[config.mk]
export PLATFORM = asap7
export DESIGN_NAME = m10k_arbiter
export DESIGN_NICKNAME = d
export VERILOG_FILES = /design/src/rtl/fpga_mem_pkg.sv /design/src/rtl/m10k_arbiter_rr_picker.sv /design/src/rtl/m10k_arbiter.sv
export SDC_FILE = /design/constraint.sdc
export NUM_CORES = 1
export LEC_CHECK = 0
export BUFFER_PORTS_ARGS = -buffer_cell BUFx2_ASAP7_75t_R
export CAP_MARGIN = 20
export CORE_MARGIN = 1.5
export CORE_UTILIZATION = 25
export CORNER = WC
export CTS_CLUSTER_DIAMETER = 30
export CTS_CLUSTER_SIZE = 20
export DETAILED_ROUTE_END_ITERATION = 8
export GPL_TIMING_DRIVEN = 0
export PLACE_DENSITY = 0.53
export SETUP_SLACK_MARGIN = 30.0
export SYNTH_ARGS = -nofsm -noshare
export SYNTH_HDL_FRONTEND = slang
export SYNTH_SLANG_ARGS = --single-unit
[constraint.sdc]
# times in ps, capacitances in fF
create_clock -name clock -period 650 [get_ports clock]
set_input_delay 130 -clock clock [delete_from_list [all_inputs] [get_ports clock]]
set_output_delay 130 -clock clock [all_outputs]
set_load 5 [all_outputs]
[src/rtl/fpga_mem_pkg.sv]
// Shared definitions for the on-chip memory blocks: M10K geometry,
// arbiter state encoding and the read-response tag carried down the
// read-latency pipeline.
package fpga_mem_pkg;

  localparam int M10K_ADDR_W = 8;
  localparam int M10K_DATA_W = 32;
  localparam int M10K_BE_W   = 4;

  typedef enum logic {ARB, LOCKED} arb_state_t;

  typedef struct packed {
    logic       valid;
    logic [2:0] id;
  } rd_tag_t;

endpackage

[src/rtl/m10k_arbiter_rr_picker.sv]
// Pure-combinational round-robin picker: returns a one-hot grant for the
// first asserted request found when scanning upward from the pointer,
// wrapping modulo N. Shared by the memory arbiters.
module rr_picker #(
  parameter int N     = 4,
  parameter int PTR_W = (N > 1) ? $clog2(N) : 1
) (
  input  logic [N-1:0]     req,
  input  logic [PTR_W-1:0] ptr,
  output logic [N-1:0]     gnt
);

  logic             found;
  logic [PTR_W-1:0] sel;

  // Scan ptr, ptr+1, ... and keep only the first hit
  always_comb begin
    gnt   = '0;
    found = 1'b0;
    sel   = '0;
    for (int i = 0; i < N; i++) begin
      sel = PTR_W'((int'(ptr) + i) % N);
      if (!found && req[sel]) begin
        gnt[sel] = 1'b1;
        found    = 1'b1;
      end
    end
  end

endmodule

[src/rtl/m10k_arbiter.sv]
// Shares one single-port M10K between NUM_REQ requesters. One beat is
// granted per cycle (round-robin, or held by a locking requester), the
// RAM bus is driven combinationally from the winner, and read data is
// steered back to the issuing requester READ_LATENCY+1 cycles later.
import fpga_mem_pkg::*;

module m10k_arbiter #(
  parameter int NUM_REQ      = 4,
  parameter int ADDR_W       = M10K_ADDR_W,
  parameter int DATA_W       = M10K_DATA_W,
  parameter int READ_LATENCY = 1
) (
  input  logic                        clock,
  input  logic                        reset_n,
  input  logic [NUM_REQ-1:0]          req,
  input  logic [NUM_REQ-1:0]          req_write,
  input  logic [NUM_REQ-1:0]          req_lock,
  input  logic [NUM_REQ*ADDR_W-1:0]   req_addr,
  input  logic [NUM_REQ*DATA_W-1:0]   req_wdata,
  input  logic [NUM_REQ*4-1:0]        req_be,
  output logic [NUM_REQ-1:0]          gnt,
  output logic [NUM_REQ-1:0]          rvalid,
  output logic [DATA_W-1:0]           rdata,
  output logic                        ram_chipselect,
  output logic                        ram_write,
  output logic [ADDR_W-1:0]           ram_address,
  output logic [3:0]                  ram_byteenable,
  output logic [DATA_W-1:0]           ram_writedata,
  input  logic [DATA_W-1:0]           ram_readdata
);

  localparam int PTR_W = $clog2(NUM_REQ);

  arb_state_t       state, state_nxt;
  logic [PTR_W-1:0] ptr, ptr_nxt;
  logic [PTR_W-1:0] owner, owner_nxt;
  logic [PTR_W-1:0] gnt_idx;
  logic [NUM_REQ-1:0] rr_gnt;
  logic             any_gnt;
  rd_tag_t          tag_in;
  rd_tag_t [READ_LATENCY-1:0] tag_pipe;

  rr_picker #(.N(NUM_REQ), .PTR_W(PTR_W)) u_picker (
    .req (req),
    .ptr (ptr),
    .gnt (rr_gnt)
  );

  // Grant: round-robin winner in ARB, only the owner in LOCKED, nothing while reset is held
  always_comb begin
    gnt = '0;
    if (reset_n) begin
      if (state == ARB) begin
        gnt = rr_gnt;
      end else begin
        gnt[owner] = req[owner];
      end
    end
  end

  // Encode the one-hot grant into the winning requester index
  always_comb begin
    gnt_idx = '0;
    for (int i = 0; i < NUM_REQ; i++) begin
      if (gnt[i]) gnt_idx = PTR_W'(i);
    end
  end

  assign any_gnt        = |(req & gnt);
  assign ram_chipselect = any_gnt;

  // RAM bus muxed from the winner; idle bus is all zeros so nothing stale leaks out
  always_comb begin
    ram_write      = 1'b0;
    ram_address    = '0;
    ram_byteenable = '0;
    ram_writedata  = '0;
    for (int i = 0; i < NUM_REQ; i++) begin
      if (gnt[i] && req[i]) begin
        ram_write      = req_write[i];
        ram_address    = req_addr[i*ADDR_W +: ADDR_W];
        ram_byteenable = req_be[i*4 +: 4];
        ram_writedata  = req_wdata[i*DATA_W +: DATA_W];
      end
    end
  end

  // Next pointer, state and owner; a lock-less owner idle cycle releases the RAM
  always_comb begin
    state_nxt = state;
    owner_nxt = owner;
    ptr_nxt   = ptr;
    if (any_gnt) begin
      ptr_nxt = (gnt_idx == PTR_W'(NUM_REQ - 1)) ? '0 : gnt_idx + 1'b1;
      case (state)
        ARB: begin
          if (req_lock[gnt_idx]) begin
            state_nxt = LOCKED;
            owner_nxt = gnt_idx;
          end
        end
        LOCKED: begin
          if (!req_lock[gnt_idx]) state_nxt = ARB;
        end
        default: state_nxt = ARB;
      endcase
    end else if (state == LOCKED && !req_lock[owner]) begin
      state_nxt = ARB;
    end
  end

  // Arbitration state register
  always_ff @(posedge clock or negedge reset_n) begin
    if (!reset_n) begin
      state <= ARB;
      owner <= '0;
      ptr   <= '0;
    end else begin
      state <= state_nxt;
      owner <= owner_nxt;
      ptr   <= ptr_nxt;
    end
  end

  // Tag for the beat accepted this cycle; writes carry no response
  always_comb begin
    tag_in.valid = any_gnt & ~ram_write;
    tag_in.id    = 3'(gnt_idx);
  end

  // Delay read tags by the RAM latency so they line up with ram_readdata
  always_ff @(posedge clock or negedge reset_n) begin
    if (!reset_n) begin
      tag_pipe <= '0;
    end else begin
      tag_pipe[0] <= tag_in;
      for (int i = 1; i < READ_LATENCY; i++) begin
        tag_pipe[i] <= tag_pipe[i-1];
      end
    end
  end

  // Register the response so the RAM output path sees only one flop of logic
  always_ff @(posedge clock or negedge reset_n) begin
    if (!reset_n) begin
      rvalid <= '0;
      rdata  <= '0;
    end else begin
      rvalid <= '0;
      if (tag_pipe[READ_LATENCY-1].valid) begin
        rdata <= ram_readdata;
        for (int i = 0; i < NUM_REQ; i++) begin
          if (tag_pipe[READ_LATENCY-1].id == 3'(i)) rvalid[i] <= 1'b1;
        end
      end
    end
  end

endmodule

==> qor.csv <==
metric;value;unit
outcome;finished with violations;
failing checks;setup timing;
Routed WL;2.080;mm
Worst Setup End Kind;primary output;
r2r startpoint;ptr[0];
max-cap violations;0;
first-pass GRT wire length;3.071;mm
initial DRC count;116;
CP Cell Sequence;BUFx3, OA21x2, OA21x2, OA211x2, BUFx6f, BUFx12f, AO222x2, AO21x2, BUFx6f;
DR vias;5323;
Setup CP Type;reg2out;
Finished Layout Cells;828;
R2R cell count;11;
Die H;16.57;µm
Crit. Startpoint;ptr[0];
Area growth syn-to-layout;77.23;%
pwr/cell area;8708;nW/µm²
Via density;6.429;
internal power;400.1;µW
#FFs+latches synth;44;
sequential share of power;16.3;%
predominant post-synthesis flop cell;DFFASRHQNx1;
crit path max fanout;10;
Final period util;107.7;%
top post-synthesis cells by area;DFFASRHQNx1 36%, AO222x2 17%, AO21x1 16%;
Initial DRT Pass Iterations;4;
Nets;953;
# port buffers;305;
vias in the first global route;5400;
final setup violating endpoints;46;
async set or reset register ratio after synthesis;100.0;%
Tot GR Track Use;8.782;%
Peak VDD IR;1649;µV
placed inst area;73.99;µm²
post-route ant nets;0;
crit path buf inv count;4;
biggest cell delay along the critical path;107;ps
worst hold stages;2;
pin count of the biggest net entering global routing;49;
max-slew violation count;0;
Post-CTS Hold Fix Bufs;0;
wire per inst;2.512;µm
hpwl dp;1.735;mm
clk sinks;44;
fmax;1.429;GHz
CTS tree;built;
die area;274.6;µm²
FP Rows;49;
CTS Buf Count;5;
gpl congestion;0.6014;
top-area cell type share of the netlist area;36.23;%
final setup margin;-50.02;ps
Yosys cell types;29;
DRC;0;
switching power;309.5;µW
Sw Share;43.55;%
H-tree levels;2;
layout cell share with drive strength beyond 1;70.68;%
core area;179.3;µm²
Seq/Total Area, Yosys;36.23;%
cell count after synthesis;346;
minimum clock period;700.0;ps
hold wc startpoint;ram_readdata[15];
delay-heaviest family, CP;compound AO/OA/AOI/OAI gates;
Static Leak;1027;nW
Netlist Area Pre-Place;46.04;µm²
CTS clk-pin slew, worst paths;37;ps
cell taking the most area after synthesis;DFFASRHQNx1;
grt ovf;0;
Post-Place Cells;792;
combinational share of power;79.3;%
Yosys warnings;1;
final instance area;81.60;µm²
Worst EP required;520;ps
Startpoint Class;flop;
num ports;308;
Ant. Diodes;0;
Max stage delay cell, worst path;DFFASRHQNx1;
Worst path depth;9;
later-pin clock latency in the skew report;81;ps
Hold Slack;71.97;ps
crit path DAT;570;ps
slew margin rel.;31.70;%
Hold Vio Cnt, Final;0;
Clk pwr share;4.3;%
root buf cell;BUFx4;
skew final;4.461;ps
die width;16.57;µm
Initial Util;25.68;%
Mapped Avg Cell Area;0.1331;µm²
RSZ-0062 raised after global routing;yes;
worst hold path class;in2reg;
Worst-Margin Slew;218.6;ps
clk buf depth;2;
## state kept, by name, indices dropped and copies added (netlist names)
| register | cells |
|---|---|
| ptr | 2 |
| tag_pipe | 3 |
| state | 1 |
| owner | 2 |
| rdata | 32 |
| rvalid | 4 |
## logic make-up after synthesis
kind of cell	Yosys count	share of synthesized area (%)
buffers and inverters	84	10.51
and+or+nand+nor	66	13.39
AOI/OAI and AO/OA	151	39.77
DFF	44	36.23
other	1	0.09500
## cells in the final DEF (no fill, tap or decap), types with 7 or more instances in the layout
| cell type | count |
|---|---|
| BUFx6f | 50 |
| AND3x1 | 7 |
| BUFx4f | 9 |
| AO21x2 | 40 |
| AO21x1 | 42 |
| BUFx2 | 286 |
| INVx1 | 48 |
| DFFASRHQNx1 | 44 |
| AO222x2 | 45 |
| AND2x2 | 35 |
| BUFx3 | 18 |
| TIEHIx1 | 44 |
## final timing paths
| check | end | slack (ps) |
|---|---|---|
| hold reg to reg | rvalid[3] | 110 |
| hold / removal | rdata[15] | 72 |
| setup reg to reg | ptr[1] | 115 |
| setup / recovery | ram_writedata[11] | -50 |
| min in group asynchronous | rdata[16] | 78 |
| max in group asynchronous | rdata[31] | 518 |
## cell usage after synthesis (2+ instances only)
master and number:
OA21x2 6, AND4x1 2, AO31x2 2, OA211x2 5, BUFx3 5, AOI211x1 4
NAND2x1 6, BUFx2 26, OR2x2 3, INVx1 50, AND3x1 7, DFFASRHQNx1 44
NOR3x1 2, AO21x1 82, AND2x2 35, OR3x1 4, AO222x2 45, NOR2x1 3
AOI21x1 5
## stage by stage
step	utilization, %	worst slack [ps]	power [mW]	setup TNS [ps]
floorplan	-	31.55	0.4727	0
global placement	41.26	-130.5	0.5949	-5692
detailed placement	41.26	-130.9	0.5964	-5752
CTS	45.08	-53.17	0.7089	-2048
global route	45.51	-65.55	0.7368	-2651
finish	45.51	-50.02	0.7106	-1895
## timing repair
item | 4_1_cts | 5_1_grt
setup buffers | 24 | 4
pin swaps | 6 | 3
gates cloned | 2 | 0
resized for setup | 160 | 11
setup endpoints to repair | 50 | 49
## final cells by class
class | instances | area, µm²
Sequential cell | 44 | 16.68
Clock buffer | 5 | 0.5103
Tap cell | 98 | 2.858
Buffer | 33 | 3.922
Tie cell | 44 | 1.925
Fill cell | 969 | 97.72
Inverter | 51 | 2.289
Timing Repair Buffer | 335 | 28.15
Multi-Input combinational cell | 217 | 25.19
Clock inverter | 1 | 0.07290
## power by group through the flow
| stage | registers, mW | clock network (mW) | logic [mW] |
|---|---|---|---|
| 2_1_floorplan | 0.117 | 0 | 0.356 |
| 3_3_place_gp | 0.119 | 0 | 0.476 |
| 3_5_place_dp | 0.119 | 0 | 0.478 |
| 4_1_cts | 0.116 | 0.0319 | 0.561 |
| 5_1_grt | 0.118 | 0.0330 | 0.586 |
| 6_report | 0.116 | 0.0308 | 0.564 |
## routing by layer
metal | wire length [µm] | global-route usage [%] | share of wire, %
M3 | 815 | 15.20 | 39
M5 | 186 | 4.735 | 8.9
M7 | 0 | 0 | 0
M6 | 0 | 0 | 0
M4 | 452 | 9.093 | 22
M2 | 625 | 14.86 | 30
Power figures use the tool's default switching activity.
